This run uses the ASAP7 PDK with modified .lib files. The gates' delay, capacitance and power values were changed, so the results differ from those of the original ASAP7. The other PDK files (.lef, .gds, wire RC) are unchanged.

`src/rtl/mult_div_unit.sv`:
```
// -----------------------------------------------------------------------------
// mult_div_unit
//
// Multicycle signed multiply/divide unit for the MIPS datapath. It takes the
// rs/rt operands and runs a 32-iteration radix-2 Booth multiply or a
// 32-iteration restoring divide. The result is held in HI/LO until the next
// completion.
//
// Ports:
//   Clk         in   1  rising-edge clock
//   reset       in   1  asynchronous, active-high reset
//   A           in  32  rs operand (multiplicand / dividend)
//   B           in  32  rt operand (multiplier / divisor)
//   mult_start  in   1  request signed MULT (sampled only when idle)
//   div_start   in   1  request signed DIV  (sampled only when idle)
//   busy        out  1  operation in progress (registered)
//   done        out  1  one-cycle completion pulse; HI/LO valid from this cycle
//   div_zero    out  1  one-cycle pulse with done on divide-by-zero / rejected DIV
//   HI          out 32  MULT product[63:32] / DIV remainder
//   LO          out 32  MULT product[31:0]  / DIV quotient
//
// Build option:
//   MULT_DIV_DIVIDER_EN  when defined, the divider datapath and DIV state are
//                        compiled in. When undefined, a DIV request takes the
//                        same one-cycle path as a divide by zero: it pulses
//                        done and div_zero and leaves HI/LO unchanged.
// -----------------------------------------------------------------------------
module mult_div_unit (
   input  logic        Clk,
   input  logic        reset,
   input  logic [31:0] A,
   input  logic [31:0] B,
   input  logic        mult_start,
   input  logic        div_start,
   output logic        busy,
   output logic        done,
   output logic        div_zero,
   output logic [31:0] HI,
   output logic [31:0] LO
);

`ifdef MULT_DIV_DIVIDER_EN
   typedef enum logic [1:0] {S_IDLE, S_MULT, S_DIV} state_t;
`else
   // S_REJ is the single cycle spent answering an unsupported DIV request.
   typedef enum logic [1:0] {S_IDLE, S_MULT, S_REJ} state_t;
`endif

   state_t      state_q, state_d;
   logic [5:0]  cnt_q, cnt_d;
   // Shared iteration registers:
   //   MULT: acc = Booth accumulator, qr = multiplier, m = sign-extended multiplicand
   //   DIV:  acc = partial remainder, qr = dividend/quotient, m = divisor magnitude
   logic [32:0] acc_q, acc_d;
   logic [31:0] qr_q, qr_d;
   logic        qm1_q, qm1_d;
   logic [32:0] m_q, m_d;
   logic [31:0] hi_q, hi_d;
   logic [31:0] lo_q, lo_d;
   logic        busy_q, busy_d;
   logic        done_q, done_d;
   logic        dz_q, dz_d;

   // ---------------------------------------------------------------------------
   // Booth step. The accumulator is 33 bits wide, so subtracting a multiplicand
   // of -2^31 cannot overflow. {acc, qr, qm1} shifts right arithmetically.
   // ---------------------------------------------------------------------------
   logic [32:0] booth_sum;
   logic [32:0] booth_acc;
   logic [31:0] booth_qr;

   always_comb begin
      booth_sum = acc_q;
      case ({qr_q[0], qm1_q})
         2'b01:   booth_sum = acc_q + m_q;
         2'b10:   booth_sum = acc_q - m_q;
         default: booth_sum = acc_q;
      endcase
   end

   assign booth_acc = {booth_sum[32], booth_sum[32:1]};
   assign booth_qr  = {booth_sum[0], qr_q[31:1]};

`ifdef MULT_DIV_DIVIDER_EN
   // ---------------------------------------------------------------------------
   // Restoring divide step on magnitudes. Because the remainder stays below the
   // divisor (at most 2^31), the shifted remainder fits in 33 bits and bit 32 of
   // the trial result is a valid sign.
   // ---------------------------------------------------------------------------
   logic        neg_q_q, neg_q_d;
   logic        neg_r_q, neg_r_d;
   logic        dzp_q, dzp_d;
   logic [31:0] a_mag, b_mag;
   logic [32:0] div_shift, div_trial, div_acc;
   logic [31:0] div_qr, quot_fix, rem_fix;

   // The magnitude of -2^31 is 0x80000000, which is still correct as unsigned.
   assign a_mag     = A[31] ? (32'd0 - A) : A;
   assign b_mag     = B[31] ? (32'd0 - B) : B;
   assign div_shift = {acc_q[31:0], qr_q[31]};
   assign div_trial = div_shift - m_q;
   assign div_acc   = div_trial[32] ? div_shift : div_trial;
   assign div_qr    = {qr_q[30:0], ~div_trial[32]};
   // The quotient truncates toward zero; the remainder follows the dividend's sign.
   assign quot_fix  = neg_q_q ? (32'd0 - div_qr) : div_qr;
   assign rem_fix   = neg_r_q ? (32'd0 - div_acc[31:0]) : div_acc[31:0];
`endif

   // ---------------------------------------------------------------------------
   // Next-state / datapath control
   // ---------------------------------------------------------------------------
   always_comb begin
      // NOTE: every variable gets a default before the case; any path that
      // left one unassigned would infer a latch.
      state_d = state_q;
      cnt_d   = cnt_q;
      acc_d   = acc_q;
      qr_d    = qr_q;
      qm1_d   = qm1_q;
      m_d     = m_q;
      hi_d    = hi_q;
      lo_d    = lo_q;
      done_d  = 1'b0;
      dz_d    = 1'b0;
`ifdef MULT_DIV_DIVIDER_EN
      neg_q_d = neg_q_q;
      neg_r_d = neg_r_q;
      dzp_d   = dzp_q;
`endif

      case (state_q)
         S_IDLE: begin
            if (mult_start) begin
               // MULT has priority. A coincident div_start is dropped.
               state_d = S_MULT;
               cnt_d   = 6'd0;
               acc_d   = 33'd0;
               qr_d    = B;
               qm1_d   = 1'b0;
               m_d     = {A[31], A};
            end else if (div_start) begin
`ifdef MULT_DIV_DIVIDER_EN
               state_d = S_DIV;
               cnt_d   = 6'd0;
               acc_d   = 33'd0;
               qr_d    = a_mag;
               qm1_d   = 1'b0;
               m_d     = {1'b0, b_mag};
               neg_q_d = A[31] ^ B[31];
               neg_r_d = A[31];
               dzp_d   = (B == 32'd0);
`else
               state_d = S_REJ;
`endif
            end
         end

         S_MULT: begin
            acc_d = booth_acc;
            qr_d  = booth_qr;
            qm1_d = qr_q[0];
            cnt_d = cnt_q + 6'd1;
            if (cnt_q == 6'd31) begin
               state_d = S_IDLE;
               cnt_d   = 6'd0;
               hi_d    = booth_acc[31:0];
               lo_d    = booth_qr;
               done_d  = 1'b1;
            end
         end

`ifdef MULT_DIV_DIVIDER_EN
         S_DIV: begin
            if (dzp_q) begin
               // A zero divisor skips the iterations and leaves HI/LO untouched.
               state_d = S_IDLE;
               dzp_d   = 1'b0;
               done_d  = 1'b1;
               dz_d    = 1'b1;
            end else begin
               acc_d = div_acc;
               qr_d  = div_qr;
               cnt_d = cnt_q + 6'd1;
               if (cnt_q == 6'd31) begin
                  state_d = S_IDLE;
                  cnt_d   = 6'd0;
                  hi_d    = rem_fix;
                  lo_d    = quot_fix;
                  done_d  = 1'b1;
               end
            end
         end
`else
         S_REJ: begin
            state_d = S_IDLE;
            done_d  = 1'b1;
            dz_d    = 1'b1;
         end
`endif

         default: state_d = S_IDLE;
      endcase

      busy_d = (state_d != S_IDLE);
   end

   // ---------------------------------------------------------------------------
   // State and output registers
   // ---------------------------------------------------------------------------
   always_ff @(posedge Clk or posedge reset) begin
      if (reset) begin
         state_q <= S_IDLE;
         cnt_q   <= 6'd0;
         acc_q   <= 33'd0;
         qr_q    <= 32'd0;
         qm1_q   <= 1'b0;
         m_q     <= 33'd0;
         hi_q    <= 32'd0;
         lo_q    <= 32'd0;
         busy_q  <= 1'b0;
         done_q  <= 1'b0;
         dz_q    <= 1'b0;
`ifdef MULT_DIV_DIVIDER_EN
         neg_q_q <= 1'b0;
         neg_r_q <= 1'b0;
         dzp_q   <= 1'b0;
`endif
      end else begin
         // NOTE: registers take non-blocking assignments so every flop samples
         // pre-edge values regardless of statement order.
         state_q <= state_d;
         cnt_q   <= cnt_d;
         acc_q   <= acc_d;
         qr_q    <= qr_d;
         qm1_q   <= qm1_d;
         m_q     <= m_d;
         hi_q    <= hi_d;
         lo_q    <= lo_d;
         busy_q  <= busy_d;
         done_q  <= done_d;
         dz_q    <= dz_d;
`ifdef MULT_DIV_DIVIDER_EN
         neg_q_q <= neg_q_d;
         neg_r_q <= neg_r_d;
         dzp_q   <= dzp_d;
`endif
      end
   end

   assign busy     = busy_q;
   assign done     = done_q;
   assign div_zero = dz_q;
   assign HI       = hi_q;
   assign LO       = lo_q;

endmodule

```
`config.mk`:
```
export PLATFORM = asap7
export DESIGN_NAME = mult_div_unit
export DESIGN_NICKNAME = d
export VERILOG_FILES = /design/src/rtl/mult_div_unit.sv
export SDC_FILE = /design/constraint.sdc
export NUM_CORES = 1
export LEC_CHECK = 0
export ABC_CLOCK_PERIOD_IN_PS = 1330
export BUFFER_PORTS_ARGS = -buffer_cell BUFx2_ASAP7_75t_R
export CORE_AREA = 1 1 18.5 18.7
export CORNER = WC
export DETAILED_ROUTE_END_ITERATION = 16
export DIE_AREA = 0 0 19.5 19.7
export PLACE_DENSITY = 0.8
export SLEW_MARGIN = 20
export SYNTH_ARGS = -nofsm -noshare
export SYNTH_HDL_FRONTEND = slang
export SYNTH_SLANG_ARGS = --single-unit
export WC_NLDM_LIB_FILES = /design/modified/asap7sc7p5t_AO_RVT_SS_nldm_211120.lib /design/modified/asap7sc7p5t_INVBUF_RVT_SS_nldm_220122.lib /design/modified/asap7sc7p5t_OA_RVT_SS_nldm_211120.lib /design/modified/asap7sc7p5t_SIMPLE_RVT_SS_nldm_211120.lib /design/modified/asap7sc7p5t_SEQ_RVT_SS_nldm_220123.lib
```
`constraint.sdc`:
```
# times in ps, capacitances in fF
create_clock -name Clk -period 1330 [get_ports Clk]
set_input_delay 66.5 -clock Clk [delete_from_list [all_inputs] [get_ports Clk]]
set_output_delay 66.5 -clock Clk [all_outputs]
set_load 1 [all_outputs]
```
`asap7_excerpts/config.mk`:
```
# Some lines of asap7/config.mk
# The design's config.mk overrides what is set with ?=.
export DONT_USE_CELLS          = *x1p*_ASAP7* *xp*_ASAP7*
export DONT_USE_CELLS          += SDF* ICG*
export IO_PLACER_H             ?= M4
export IO_PLACER_V             ?= M5
export MIN_ROUTING_LAYER       ?= M2
export MIN_CLK_ROUTING_LAYER   ?= M4
export MAX_ROUTING_LAYER       ?= M7
```
`asap7_excerpts/tech.lef`:
```
# Some lines of asap7/lef/asap7_tech_1x_201209.lef
LAYER M1
  TYPE ROUTING ;
  DIRECTION VERTICAL ;
  PITCH 0.036 ;
  WIDTH 0.018 ;
END M1
LAYER M2
  TYPE ROUTING ;
  DIRECTION HORIZONTAL ;
  WIDTH 0.018 ;
  PITCH 0.045 0.036 ;
END M2
LAYER M3
  TYPE ROUTING ;
  DIRECTION VERTICAL ;
  PITCH 0.036 ;
  WIDTH 0.018 ;
END M3
LAYER M4
  TYPE ROUTING ;
  DIRECTION HORIZONTAL ;
  PITCH 0.048 ;
  WIDTH 0.024 ;
END M4
LAYER M5
  TYPE ROUTING ;
  DIRECTION VERTICAL ;
  PITCH 0.048 ;
  WIDTH 0.024 ;
END M5
LAYER M6
  TYPE ROUTING ;
  DIRECTION HORIZONTAL ;
  PITCH 0.064 ;
  WIDTH 0.032 ;
END M6
LAYER M7
  TYPE ROUTING ;
  DIRECTION VERTICAL ;
  PITCH 0.064 ;
  WIDTH 0.032 ;
  TYPE ROUTING ;
  DIRECTION VERTICAL ;
END M7
# Some lines of asap7/lef/asap7sc7p5t_28_R_1x_220121a.lef
SITE asap7sc7p5t
  CLASS CORE ;
  SIZE 0.054 BY 0.270 ;
END asap7sc7p5t
```
`asap7_excerpts/setRC.tcl`:
```
# Some lines of asap7/setRC.tcl
# kohm/um and fF/um, for estimates until the routed wires are extracted.
set_layer_rc -layer M2 -resistance 4.62311E-02 -capacitance 1.84542E-01
set_layer_rc -layer M3 -resistance 3.63251E-02 -capacitance 1.53955E-01
set_layer_rc -layer M4 -resistance 2.03083E-02 -capacitance 1.89434E-01
set_layer_rc -layer M5 -resistance 1.93005E-02 -capacitance 1.71593E-01
set_layer_rc -layer M6 -resistance 1.18619E-02 -capacitance 1.76146E-01
set_layer_rc -layer M7 -resistance 1.25311E-02 -capacitance 1.47030E-01
set_wire_rc -signal -resistance 3.23151E-02 -capacitance 1.73323E-01
set_wire_rc -clock -resistance 5.13971E-02 -capacitance 1.44549E-01
```
`asap7_excerpts/modified/cells.lib`:
```
/* modified .lib: these are not the original PDK's values */
/* Excerpt of the modified library that the flow read. Cells: for some kinds of gate, the type with
   the most total area after synthesis of run 1. It also covers part of the worst setup path after
   layout of run 1. Delay tables are given for some arcs of that path, cut to the rows and columns
   near its slews and loads. Where several tables fit an arc's edges, the slowest sets its delay;
   tables that set no delay on this path are left out. The other tables are samples, cut to their
   first index points. Units and nominal conditions, the same in each file, are given once. Other
   cells, attributes and tables are omitted. */
/* /design/modified/asap7sc7p5t_AO_RVT_SS_nldm_211120.lib (modified) */
library (asap7sc7p5t_AO_RVT_SS_nldm_211120) {
  delay_model : table_lookup;
  capacitive_load_unit (1,ff);
  leakage_power_unit : "1pW";
  time_unit : "1ps";
  voltage_unit : "1V";
  nom_voltage : 0.63;
  lu_table_template (delay_template_7x7_x1) {
    variable_1 : input_net_transition;
    variable_2 : total_output_net_capacitance;
  }
  cell (AO31x2_ASAP7_75t_R) {
    area : 0.23328;
    pin (Y) {
      direction : output;
      function : "(A1 * A2 * A3) + (B)";
      timing () {
        related_pin : "A1";
        timing_sense : positive_unate;
        timing_type : combinational;
        cell_fall (delay_template_7x7_x1) {
          index_1 ("20, 40");
          index_2 ("1.44, 2.88, 5.76");
          values ( \
            "42.0279, 48.2497, 58.8915", \
            "47.9709, 54.2628, 64.9827" \
          );
        }
      }
    }
    pin (A1) {
      direction : input;
      capacitance : 0.922365;
    }
    pin (A2) {
      direction : input;
      capacitance : 0.85699;
    }
    pin (A3) {
      direction : input;
      capacitance : 0.848594;
    }
    pin (B) {
      direction : input;
      capacitance : 0.773298;
    }
  }
  cell (AOI21x1_ASAP7_75t_R) {
    area : 0.11664;
    leakage_power () {
      value : 1447.02;
    }
    pin (Y) {
      direction : output;
      function : "(!A1 * !B) + (!A2 * !B)";
    }
    pin (A1) {
      direction : input;
      capacitance : 0.926505;
    }
    pin (A2) {
      direction : input;
      capacitance : 0.796817;
    }
    pin (B) {
      direction : input;
      capacitance : 0.959715;
    }
  }
}
/* /design/modified/asap7sc7p5t_INVBUF_RVT_SS_nldm_220122.lib (modified) */
library (asap7sc7p5t_INVBUF_RVT_SS_nldm_211120) {
  lu_table_template (delay_template_7x7_x1) {
    variable_1 : input_net_transition;
    variable_2 : total_output_net_capacitance;
  }
  cell (BUFx2_ASAP7_75t_R) {
    area : 0.0729;
    leakage_power () {
      value : 2847.71;
    }
    pin (Y) {
      direction : output;
      function : "A";
      timing () {
        related_pin : "A";
        timing_sense : positive_unate;
        timing_type : combinational;
        cell_rise (delay_template_7x7_x1) {
          index_1 ("5, 10");
          index_2 ("1.44, 2.88, 5.76");
          values ( \
            "32.9496, 40.1015, 53.1433", \
            "35.5107, 42.6946, 55.6022" \
          );
        }
      }
    }
    pin (A) {
      direction : input;
      capacitance : 0.58754;
    }
  }
  cell (INVx1_ASAP7_75t_R) {
    area : 0.04374;
    leakage_power () {
      value : 848.59;
    }
    pin (Y) {
      direction : output;
      function : "!A";
      timing () {
        related_pin : "A";
        timing_sense : negative_unate;
        timing_type : combinational;
        cell_rise (delay_template_7x7_x1) {
          index_1 ("80, 160, 320");
          index_2 ("5.76, 11.52");
          values ( \
            "73.36, 111.616", \
            "100.07, 143.359", \
            "135.533, 195.914" \
          );
        }
      }
    }
    pin (A) {
      direction : input;
      capacitance : 0.625067;
    }
  }
}
/* /design/modified/asap7sc7p5t_OA_RVT_SS_nldm_211120.lib (modified) */
library (asap7sc7p5t_OA_RVT_SS_nldm_211120) {
  lu_table_template (delay_template_7x7_x1) {
    variable_1 : input_net_transition;
    variable_2 : total_output_net_capacitance;
  }
  power_lut_template (power_template_7x7_x1) {
    variable_1 : input_transition_time;
    variable_2 : total_output_net_capacitance;
  }
  cell (OA211x2_ASAP7_75t_R) {
    area : 0.11664;
    pin (Y) {
      direction : output;
      function : "(A1 * B * C) + (A2 * B * C)";
      timing () {
        related_pin : "B";
        timing_sense : positive_unate;
        timing_type : combinational;
        when : "(A1 * !A2 * C)";
        cell_fall (delay_template_7x7_x1) {
          index_1 ("5, 10, 20, 40");
          index_2 ("2.88, 5.76, 11.52");
          values ( \
            "52.9706, 62.0551, 76.9474", \
            "54.5004, 63.5775, 78.4886", \
            "57.4168, 66.5008, 81.3881", \
            "63.7655, 72.825, 87.7418" \
          );
        }
      }
    }
    pin (A1) {
      direction : input;
      capacitance : 0.438942;
    }
    pin (A2) {
      direction : input;
      capacitance : 0.466961;
    }
    pin (B) {
      direction : input;
      capacitance : 0.353994;
    }
    pin (C) {
      direction : input;
      capacitance : 0.363901;
    }
  }
  cell (OA21x2_ASAP7_75t_R) {
    area : 0.10206;
    leakage_power () {
      value : 3793.43;
    }
    pin (Y) {
      direction : output;
      function : "(A1 * B) + (A2 * B)";
      internal_power () {
        related_pin : "B";
        when : "(!A1 * A2)";
        rise_power (power_template_7x7_x1) {
          index_1 ("5, 10, 20");
          index_2 ("1.44, 2.88, 5.76");
          values ( \
            "0.0729566, 0.0761615, 0.0791475", \
            "0.0719358, 0.0750279, 0.0780653", \
            "0.0702118, 0.0730117, 0.0760449" \
          );
        }
      }
    }
    pin (A1) {
      direction : input;
      capacitance : 0.497615;
    }
    pin (A2) {
      direction : input;
      capacitance : 0.526636;
    }
    pin (B) {
      direction : input;
      capacitance : 0.51566;
    }
  }
}
/* /design/modified/asap7sc7p5t_SIMPLE_RVT_SS_nldm_211120.lib (modified) */
library (asap7sc7p5t_SIMPLE_RVT_SS_nldm_211120) {
  lu_table_template (delay_template_7x7_x1) {
    variable_1 : input_net_transition;
    variable_2 : total_output_net_capacitance;
  }
  power_lut_template (power_template_7x7_x1) {
    variable_1 : input_transition_time;
    variable_2 : total_output_net_capacitance;
  }
  cell (AND2x2_ASAP7_75t_R) {
    area : 0.08748;
    leakage_power () {
      value : 3590.95;
    }
    pin (Y) {
      direction : output;
      function : "(A * B)";
    }
    pin (A) {
      direction : input;
      capacitance : 0.501196;
    }
    pin (B) {
      direction : input;
      capacitance : 0.549235;
    }
  }
  cell (AND3x1_ASAP7_75t_R) {
    area : 0.08748;
    pin (Y) {
      direction : output;
      function : "(A * B * C)";
      timing () {
        related_pin : "B";
        timing_sense : positive_unate;
        timing_type : combinational;
        cell_fall (delay_template_7x7_x1) {
          index_1 ("10, 20, 40");
          index_2 ("0.72, 1.44");
          values ( \
            "31.3291, 36.7822", \
            "36.3038, 41.7683", \
            "44.7723, 50.385" \
          );
        }
      }
    }
    pin (A) {
      direction : input;
      capacitance : 0.614508;
    }
    pin (B) {
      direction : input;
      capacitance : 0.572469;
    }
    pin (C) {
      direction : input;
      capacitance : 0.571584;
    }
  }
  cell (MAJx2_ASAP7_75t_R) {
    area : 0.13122;
    leakage_power () {
      value : 2959.72;
    }
    pin (Y) {
      direction : output;
      function : "(A * B) + (A * C) + (B * C)";
      timing () {
        related_pin : "A";
        timing_sense : positive_unate;
        timing_type : combinational;
        cell_rise (delay_template_7x7_x1) {
          index_1 ("5, 10");
          index_2 ("1.44, 2.88");
          values ( \
            "39.6375, 46.9994", \
            "41.5442, 48.8856" \
          );
        }
      }
    }
    pin (A) {
      direction : input;
      capacitance : 0.472498;
    }
    pin (B) {
      direction : input;
      capacitance : 0.889296;
    }
    pin (C) {
      direction : input;
      capacitance : 0.750228;
    }
  }
  cell (NAND2x1_ASAP7_75t_R) {
    area : 0.08748;
    leakage_power () {
      value : 1223.88;
    }
    pin (Y) {
      direction : output;
      function : "(!A) + (!B)";
      timing () {
        related_pin : "B";
        timing_sense : negative_unate;
        timing_type : combinational;
        cell_fall (delay_template_7x7_x1) {
          index_1 ("20, 40, 80");
          index_2 ("1.44, 2.88, 5.76");
          values ( \
            "21.9979, 30.0643, 46.135", \
            "28.7787, 38.8516, 55.2853", \
            "37.4255, 51.3541, 71.9524" \
          );
        }
      }
      internal_power () {
        related_pin : "B";
        rise_power (power_template_7x7_x1) {
          index_1 ("5, 10, 20");
          index_2 ("0.72, 1.44");
          values ( \
            "0.113029, 0.116564", \
            "0.108387, 0.112813", \
            "0.104782, 0.10717" \
          );
        }
      }
    }
    pin (A) {
      direction : input;
      capacitance : 1.06363;
    }
    pin (B) {
      direction : input;
      capacitance : 1.06311;
    }
  }
  cell (NOR2x1_ASAP7_75t_R) {
    area : 0.08748;
    leakage_power () {
      value : 2204.62;
    }
    pin (Y) {
      direction : output;
      function : "(!A * !B)";
      timing () {
        related_pin : "A";
        timing_sense : negative_unate;
        timing_type : combinational;
        cell_rise (delay_template_7x7_x1) {
          index_1 ("5, 10, 20");
          index_2 ("0.72, 1.44, 2.88");
          values ( \
            "12.4108, 16.5494, 24.7362", \
            "13.8634, 18.0326, 26.2531", \
            "16.378, 20.5784, 28.8489" \
          );
        }
      }
    }
    pin (A) {
      direction : input;
      capacitance : 0.921401;
    }
    pin (B) {
      direction : input;
      capacitance : 0.936541;
    }
  }
  cell (OR3x1_ASAP7_75t_R) {
    area : 0.08748;
    leakage_power () {
      value : 1742.52;
    }
    pin (Y) {
      direction : output;
      function : "(A) + (B) + (C)";
    }
    pin (A) {
      direction : input;
      capacitance : 0.560163;
    }
    pin (B) {
      direction : input;
      capacitance : 0.521121;
    }
    pin (C) {
      direction : input;
      capacitance : 0.521652;
    }
  }
  cell (OR5x1_ASAP7_75t_R) {
    area : 0.11664;
    pin (Y) {
      direction : output;
      function : "(A) + (B) + (C) + (D) + (E)";
      timing () {
        related_pin : "C";
        timing_sense : positive_unate;
        timing_type : combinational;
        cell_fall (delay_template_7x7_x1) {
          index_1 ("10, 20");
          index_2 ("0.72, 1.44, 2.88");
          values ( \
            "86.0266, 94.9521, 109.07", \
            "88.3627, 97.2651, 111.341" \
          );
        }
      }
    }
    pin (A) {
      direction : input;
      capacitance : 0.492719;
    }
    pin (B) {
      direction : input;
      capacitance : 0.443434;
    }
    pin (C) {
      direction : input;
      capacitance : 0.441858;
    }
    pin (D) {
      direction : input;
      capacitance : 0.443163;
    }
    pin (E) {
      direction : input;
      capacitance : 0.481103;
    }
  }
  cell (TIEHIx1_ASAP7_75t_R) {
    area : 0.04374;
    leakage_power () {
      value : 1.01567;
    }
    pin (H) {
      direction : output;
      function : "1";
    }
  }
  cell (XNOR2x2_ASAP7_75t_R) {
    area : 0.16038;
    leakage_power () {
      value : 3378.36;
    }
    pin (Y) {
      direction : output;
      function : "(A * B) + (!A * !B)";
    }
    pin (A) {
      direction : input;
      capacitance : 0.775884;
    }
    pin (B) {
      direction : input;
      capacitance : 0.73856;
    }
  }
  cell (XOR2x2_ASAP7_75t_R) {
    area : 0.16038;
    pin (Y) {
      direction : output;
      function : "(A * !B) + (!A * B)";
      timing () {
        related_pin : "B";
        timing_sense : negative_unate;
        timing_type : combinational;
        when : "A";
        cell_rise (delay_template_7x7_x1) {
          index_1 ("20, 40");
          index_2 ("1.44, 2.88, 5.76");
          values ( \
            "43.6992, 48.6053, 57.0511", \
            "49.1453, 54.0379, 62.4978" \
          );
        }
      }
    }
    pin (A) {
      direction : input;
      capacitance : 0.728639;
    }
    pin (B) {
      direction : input;
      capacitance : 0.774994;
    }
  }
}
/* /design/modified/asap7sc7p5t_SEQ_RVT_SS_nldm_220123.lib (modified) */
library (asap7sc7p5t_SEQ_RVT_SS_nldm_220123) {
  lu_table_template (delay_template_7x7) {
    variable_1 : input_net_transition;
    variable_2 : total_output_net_capacitance;
  }
  power_lut_template (passive_power_template_7x1) {
    variable_1 : input_transition_time;
  }
  cell (DFFASRHQNx1_ASAP7_75t_R) {
    area : 0.37908;
    leakage_power () {
      value : 6286.89;
    }
    pin (QN) {
      direction : output;
      function : "IQN";
      timing () {
        related_pin : "CLK";
        timing_sense : non_unate;
        timing_type : rising_edge;
        cell_fall (delay_template_7x7) {
          index_1 ("10, 20, 40");
          index_2 ("5.76, 11.52");
          values ( \
            "184.378, 232.122", \
            "189.768, 237.484", \
            "199.842, 247.609" \
          );
        }
      }
    }
    pin (CLK) {
      direction : input;
      capacitance : 0.451341;
      internal_power () {
        when : "(!D * !RESETN * !SETN * !QN)";
        rise_power (passive_power_template_7x1) {
          index_1 ("5, 10, 20");
          values ( \
            "0.178305, 0.176985, 0.174893" \
          );
        }
      }
    }
    pin (D) {
      direction : input;
      capacitance : 0.548923;
    }
    pin (RESETN) {
      direction : input;
      capacitance : 0.732186;
    }
    pin (SETN) {
      direction : input;
      capacitance : 1.06747;
    }
    ff (IQN,IQNN) {
      clear : "!SETN";
      clocked_on : "CLK";
      next_state : "!D";
      preset : "!RESETN";
    }
  }
}
```
(results with the modified .lib)
# The excerpt's cells in the synthesized netlist of run 1
[synth_cell_usage]
columns = ["cell", "n", "total_area_um2"]
rows = [
  ["DFFASRHQNx1", 172, 65.202],
  ["NAND2x1", 149, 13.035],
  ["OA21x2", 107, 10.920],
  ["XNOR2x2", 61, 9.783],
  ["XOR2x2", 41, 6.576],
  ["BUFx2", 83, 6.051],
  ["AOI21x1", 50, 5.832],
  ["OA211x2", 49, 5.715],
  ["INVx1", 118, 5.161],
  ["AND2x2", 49, 4.287],
  ["NOR2x1", 45, 3.937],
  ["OR3x1", 41, 3.587],
  ["AND3x1", 29, 2.537],
  ["MAJx2", 18, 2.362],
  ["AO31x2", 8, 1.866],
  ["OR5x1", 5, 0.583],
  ["TIEHIx1", 1, 0.044],
  ["types not in the excerpt (30)", 294, 35.386],
  ["all cells", 1320, 182.862],
]

# Cell delays on the worst setup path of the routed design of run 1
# With extracted wires. A load is pins plus wire; the timer also models wire resistance, so a delay can differ from the table's value at that load.
[layout_path_start]
kind = "reg-to-reg"
launch_clk_at_ps = 193.7
[layout_path_arcs]
columns = ["cell", "pins", "edge_in_out", "input_wire_delay_ps", "input_slew_ps", "output_load_fF", "arc_delay_ps"]
rows = [
  ["DFFASRHQNx1", "CLK->QN", "rise->fall", 0.0, 39.2, 5.95, 200.7],
  ["INVx1", "A->Y", "fall->rise", 0.8, 132.2, 8.86, 112.7],
  ["AND2x2", "A->Y", "rise->rise", 0.5, 160.5, 21.20, 163.1],
  ["AO221x2", "C->Y", "rise->rise", 0.5, 229.7, 3.20, 121.4],
  ["NAND2x1", "B->Y", "rise->fall", 0.3, 53.0, 4.14, 50.4],
  ["OR5x1", "A->Y", "fall->fall", 0.4, 66.2, 0.79, 90.8],
  ["AO211x2", "B->Y", "fall->fall", 0.1, 33.7, 1.69, 58.9],
  ["AO31x2", "A1->Y", "fall->fall", 0.1, 25.0, 0.64, 40.0],
  ["OA211x2", "B->Y", "fall->fall", 0.1, 14.0, 4.58, 60.7],
  ["AND3x1", "B->Y", "fall->fall", 0.7, 37.7, 0.52, 42.3],
  ["OR5x1", "C->Y", "fall->fall", 0.0, 15.1, 0.82, 88.4],
  ["XOR2x2", "B->Y", "fall->rise", 0.1, 35.2, 1.41, 47.7],
  ["AO32x1", "A3->Y", "rise->rise", 0.0, 18.0, 0.67, 48.8],
]
[layout_path_end]
arrival_ps = 1323.3
required_ps = 1468.9
slack_ps = 145.6

(results with the modified .lib)
==> metrics, run 1 <==
drt initial violations=between 400 and 500; CP dominant cell by count=OR5x1; postcts setup bufs=0; Final Cycle Share=a little under 90%; Num CTS Buffers=17; Critical Path Sink Type=flop; clk_skew=16.8 ps; Max stage delay on crit path=between 200 and 250 ps; mapped cell area=roughly 180 sq um; clock slew at reported path FFs=40 ps; DRT Wirelength=3970 um; ys flop type=DFFASRHQNx1; DP Wirelength=2730 um; worst skew pair latency=194 ps; share of Yosys cell area claimed by the top area cell type=a little over a third; fmax=approximately 840 MHz; Vias=around 14000; CTS tree=built; delay-heaviest family, CP=simple AND/OR/NAND/NOR gates; FF-to-FF setup slack=146 ps; WS Path Type=flop to flop; area of the multi-input gates=about 100 sq um; RSZ-0062 raised after global routing=no; first-pass GRT wire length=between 6000 and 7000 um; Req. time, crit path=1469 ps; hold wc startpoint=B[24]; Core Box Area=just over 300 sq um; Top Ports=135; FILL cells=1511; grt ovf=0; largest net degree at the start of global routing=108; final-report setup violation count=0; Hold EP=qr_q[24]; Slew Viols, Final=0; Synth cell types=47; Hold Buf Count CTS=roughly 170; # nets final=1845; dominant cell type by area after synthesis=DFFASRHQNx1; Slew headroom=around a fifth; CTS max path bufs=2; Total GRT Usage=12.3%; H-tree depth=4; drt pass-1 iters=4; VDD IR max=0.00183 V; Hold Path Class=input pin to flop; FF/Latch Area=65.2 sq um; Yosys warning count=1; final core occ=roughly 72%; Routed Antenna Nets=0; worst reg2reg path startpoint=qr_q[0]; Hold Path Stages=6; num rows=65; Root Buffer=BUFx4; Power Density=4520 mW/mm^2; Pwr Total=1.00 mW; ant diodes=0; clock sinks=172; die area=384 sq um; crit path setup slack, layout=146 ps; share of cells above drive strength 1=43.9%; RD Place Congestion=0.569; RR Endpoint=acc_q[18]; post-route setup TNS=0 ps; CP max-delay cell=DFFASRHQNx1; vias in the first global route=12400; via/cell ratio=7.36; CP startpoint kind=flop; Final Instance Area=222 sq um; Buffers on Ports=around 130; CP Buf/Inv Count=1; CP arrival=1323 ps; Syn Area/Cell=roughly 0.14 sq um; most frequent cell after synthesis=DFFASRHQNx1; status=finished, final reports clean; top cells by count, synth=DFFASRHQNx1, NAND2x1, INVx1, OA21x2, BUFx2; Die Y=19.7 um; Synth Instances=1320; top cells by area, synth=DFFASRHQNx1, NAND2x1, OA21x2; drt wl/cell=2.07 um; #FFs+latches synth=between 150 and 200; worst slew pin tran=around 260 ps; Leakage=approximately 2900 nW; # DRC=0; Tmin final=1184 ps; CP Max Fanout=27; Die Width=19.5 um; Reg2Reg Depth=12; Initial Utilization=about three fifths; Fin. Hold Viols=0; crit-path cells=INVx1 > AND2x2 > AO221x2 > NAND2x1 > OR5x1 > AO211x2 > AO31x2 > OA211x2 > AND3x1 > OR5x1 > XOR2x2 > AO32x1; sequential-to-total area share from yosys stat=35.7%; Post-Place Setup Slack=145 ps; Max Cap Violations=0; P&R area growth vs syn=21.2%; dpl cell area=about 200 sq um; Post-synth ARST share=100%
[power by group]
| group | total [mW] | internal, mW | switching [mW] |
|---|---|---|---|
| Combinational | 0.687 | 0.290 | 0.395 |
| Clock | 0.100 | 0.0483 | 0.0518 |
| Sequential | 0.214 | 0.147 | 0.0668 |
| Total | 1.00 | 0.486 | 0.514 |
[through the flow]
step / cells / hold WS, ps
detailed placement: 1678 / 104
CTS: 1878 / 0.355
global route: 1919 / 1.06
global placement: 1678 / 104
floorplan: 1491 / 70.3
finish: 1919 / 9.27
[worst min-delay path, delay by kind of cell]
kind	cells	cell delay, ps
compound gates	2	48
simple gates	1	21
buf+inv	3	107
[metal layers]
| layer | vias to the layer above | share of wire, % | global-route usage [%] | routed length, um |
|---|---|---|---|---|
| M3 | 981 | 49 | 24.8 | 1960 |
| M7 | - | 0 | 0 | 0 |
| M4 | 53 | 12 | 2.96 | 470 |
| M5 | 0 | 1.4 | 1.75 | 56 |
| M6 | 0 | 0 | 0 | 0 |
| M1 | 5308 | - | - | - |
| M2 | 7788 | 37 | 30.4 | 1480 |
[how the worst max path moves through the flow]
stage | startpoint | endpoint | slack [ps] | cells after the start
4_1_cts | m_q[0] | acc_q[26] | 131 | 12
5_1_grt | qr_q[0] | acc_q[18] | 109 | 12
2_1_floorplan | qr_q[0] | acc_q[27] | 155 | 19
3_5_place_dp | m_q[0] | acc_q[26] | 145 | 12
3_3_place_gp | m_q[0] | acc_q[26] | 160 | 12
6_report | qr_q[0] | acc_q[18] | 146 | 12
[logic make-up after synthesis]
logic type | share of synthesized area, %
adder cells (fa/ha/maj) | 1.40
flip-flops | 35.7
XOR/XNOR | 9.04
AND/OR/NAND/NOR | 20.9
AO/OA/AOI/OAI | 26.0
other | 0.0239
buffers and inverters | 7.01
[final cells by class]
type,count,area share [%]
inverter,118,2.35
sequential,172,29.4
multi-input combinational,933,47.3
clock inverter,8,0.671
tap,130,1.71
clock buffer,24,2.29
timing repair buffer,362,12.9
tie,172,3.40
[cell usage in the layout (no fill, tap or decap), drive strengths merged, types with 30 or more instances in the layout]
cell	n
BUF	386
DFFASRHQN	172
TIEHI	172
NAND2	149
INV	123
OA21	107
XNOR2	62
AO21	55
AOI21	50
OA211	49
AND2	49
NOR2	45
OR3	41
XOR2	41
OR2	36
AND4	32
OAI21	31
AND3	30
[flip-flops by register name, summed over array words and instances (netlist names)]
register / flops
LO: 32
div_zero: 1
qm1_q: 1
m_q: 32
state_q: 2
busy: 1
cnt_q: 6
qr_q: 32
HI: 32
done: 1
acc_q: 32
(Power assumes the default switching activity.)
==> run 2, diff against run 1 <==
--- a/config.mk
+++ b/config.mk
@@ -12,5 +12,5 @@
 export DETAILED_ROUTE_END_ITERATION = 16
 export DIE_AREA = 0 0 19.5 19.7
-export PLACE_DENSITY = 0.8
+export PLACE_DENSITY = 0.82
 export SLEW_MARGIN = 20
 export SYNTH_ARGS = -nofsm -noshare
==> constraint.sdc (replaced) <==
# times in ps, capacitances in fF
create_clock -name Clk -period 1330 [get_ports Clk]
set_input_delay 199.5 -clock Clk [delete_from_list [all_inputs] [get_ports Clk]]
set_output_delay 199.5 -clock Clk [all_outputs]
set_load 1 [all_outputs]
(results with the modified .lib)
==> run 2 against run 1 <==
  * Wire length down 5.4%
  * Clock skew shrank 1.7 ps
  * Count of clock-buffer cells in the layout decreased by 3
  * Largest cell class unchanged
  * Register-to-register slack improved by 6 ps
  * Hold slack better by 16 ps
  * Non-clock buffer count shrank 190
  * Via count down 5.5%
  * Core utilization fell by 4.9 points
  * First-iteration DRC count is 18% lower
==> metrics, run 2 (synthesized netlist as in run 1, its figures left out) <==
Tmin final=1179 ps; postcts setup bufs=0; die area=384 sq um; CP arrival=1322 ps; WS Path Type=flop to flop; # nets final=roughly 1700; most frequent cells in the layout=DFFASRHQNx1, TIEHIx1, NAND2x1, BUFx2, INVx1; WHS=25.0 ps; post-route setup TNS=0 ps; M3 Usage GRT=a little under a quarter; GR M4 Demand/Resource=2.75%; # DRC=0; H-tree depth=4; drt initial violations=390; CP startpoint kind=flop; Req. time, crit path=between 1000 and 1500 ps; Hold Path Class=input pin to flop; grt ovf=0; Initial Utilization=59.7%; share of cells above drive strength 1=37.3%; Num CTS Buffers=17; clk_skew=15.1 ps; final-report setup violation count=0; Die Width=19.5 um; drt wl/cell=2.17 um; RD Place Congestion=0.571; ant diodes=0; P&R area growth vs syn=13.0%; Routed Antenna Nets=0; clock slew at reported path FFs=41 ps; status=finished, final reports clean; DRT Wirelength=3760 um; Die Y=between 15 and 20 um; CTS max path bufs=2; Core Box Area=306 sq um; Root Buffer=BUFx4; RSZ-0062 raised after global routing=no; FF-to-FF setup slack=roughly 150 ps; Max Cap Violations=0; Critical Path Sink Type=flop; largest net degree at the start of global routing=73; Vias=13300; worst slew pin tran=between 200 and 250 ps; Total GRT Usage=11.7%; via/cell ratio=7.72; CP Max Fanout=27; Fin. Hold Viols=0; Top Ports=around 140; CTS tree=built; clock sinks=172; fmax=about 850 MHz; M2 Use GR=between 20% and 30%; Slew headroom=25.0%; FILL cells=between 1500 and 2000; Hold Buf Count CTS=0; Final Cycle Share=approximately nine tenths; DP Wirelength=2770 um; Slew Viols, Final=0; drt pass-1 iters=6; vias in the first global route=11600; final core occ=67.5%; worst skew pair latency=about 190 ps; post-CTS sizing=0; Buffers on Ports=134; Most Crowded Layer GR=M2; num rows=65; first-pass GRT wire length=5920 um
## run 2: changes by cell type in the layout (fill, tap and decap cells not counted), sizes merged
cell / previous run / this run
INV: 123 / 127
BUF: 386 / 193
CKINVDC: 3 / 2
## run 2: stage by stage
| stage | instances | setup slack, ps | area [sq um] |
|---|---|---|---|
| 3_3_place_gp | 1680 | 163 | 198 |
| 5_1_grt | 1729 | 115 | 207 |
| 3_5_place_dp | 1682 | 151 | 198 |
| 6_report | 1729 | 151 | 207 |
| 2_1_floorplan | 1491 | 155 | 190 |
| 4_1_cts | 1714 | 136 | 204 |
## run 2: path summary, 6_finish.rpt
check	startpoint	to	cells past startpoint
max reg2reg	qr_q[0]	acc_q[18]	12
max	qr_q[0]	acc_q[18]	12
max in group asynchronous	reset	qr_q[3]	7
min reg2reg	HI[1]	HI[1]	1
min in group asynchronous	reset	LO[26]	3
min	A[13]	m_q[13]	2
## run 2: worst max-delay path: stages (launching register included)
cell and delay (ps):
DFFASRHQNx1 201, INVx1 114, AND2x2 164, AO221x2 123
NAND2x1 49, OR5x1 91, AO211x2 60, AO31x2 41
OA211x2 61, AND3x1 42, OR5x1 88, XOR2x2 48
AO32x1 48
## run 2: layout make-up
| type | count | area, sq um | share of cell area, % |
|---|---|---|---|
| inverter | 118 | 5.21 | 2.52 |
| clock inverter | 11 | 1.52 | 0.734 |
| clock buffer | 21 | 4.23 | 2.05 |
| sequential | 172 | 65.2 | 31.6 |
| timing repair buffer | 172 | 14.4 | 6.96 |
| tap | 130 | 3.79 | 1.83 |
| multi-input combinational | 933 | 105 | 50.7 |
| tie | 172 | 7.52 | 3.64 |
## run 2: routing by layer
layer  up-vias  wire (um)
M3        1008       1800
M7           -          0
M1        4927          -
M6           0          0
M2        7332       1420
M4          82        467
M5           0         70
Power of run 2 is left out: the tool's default activity adds up to more than one toggle a clock period on the data nets, which glitch-free logic cannot reach.
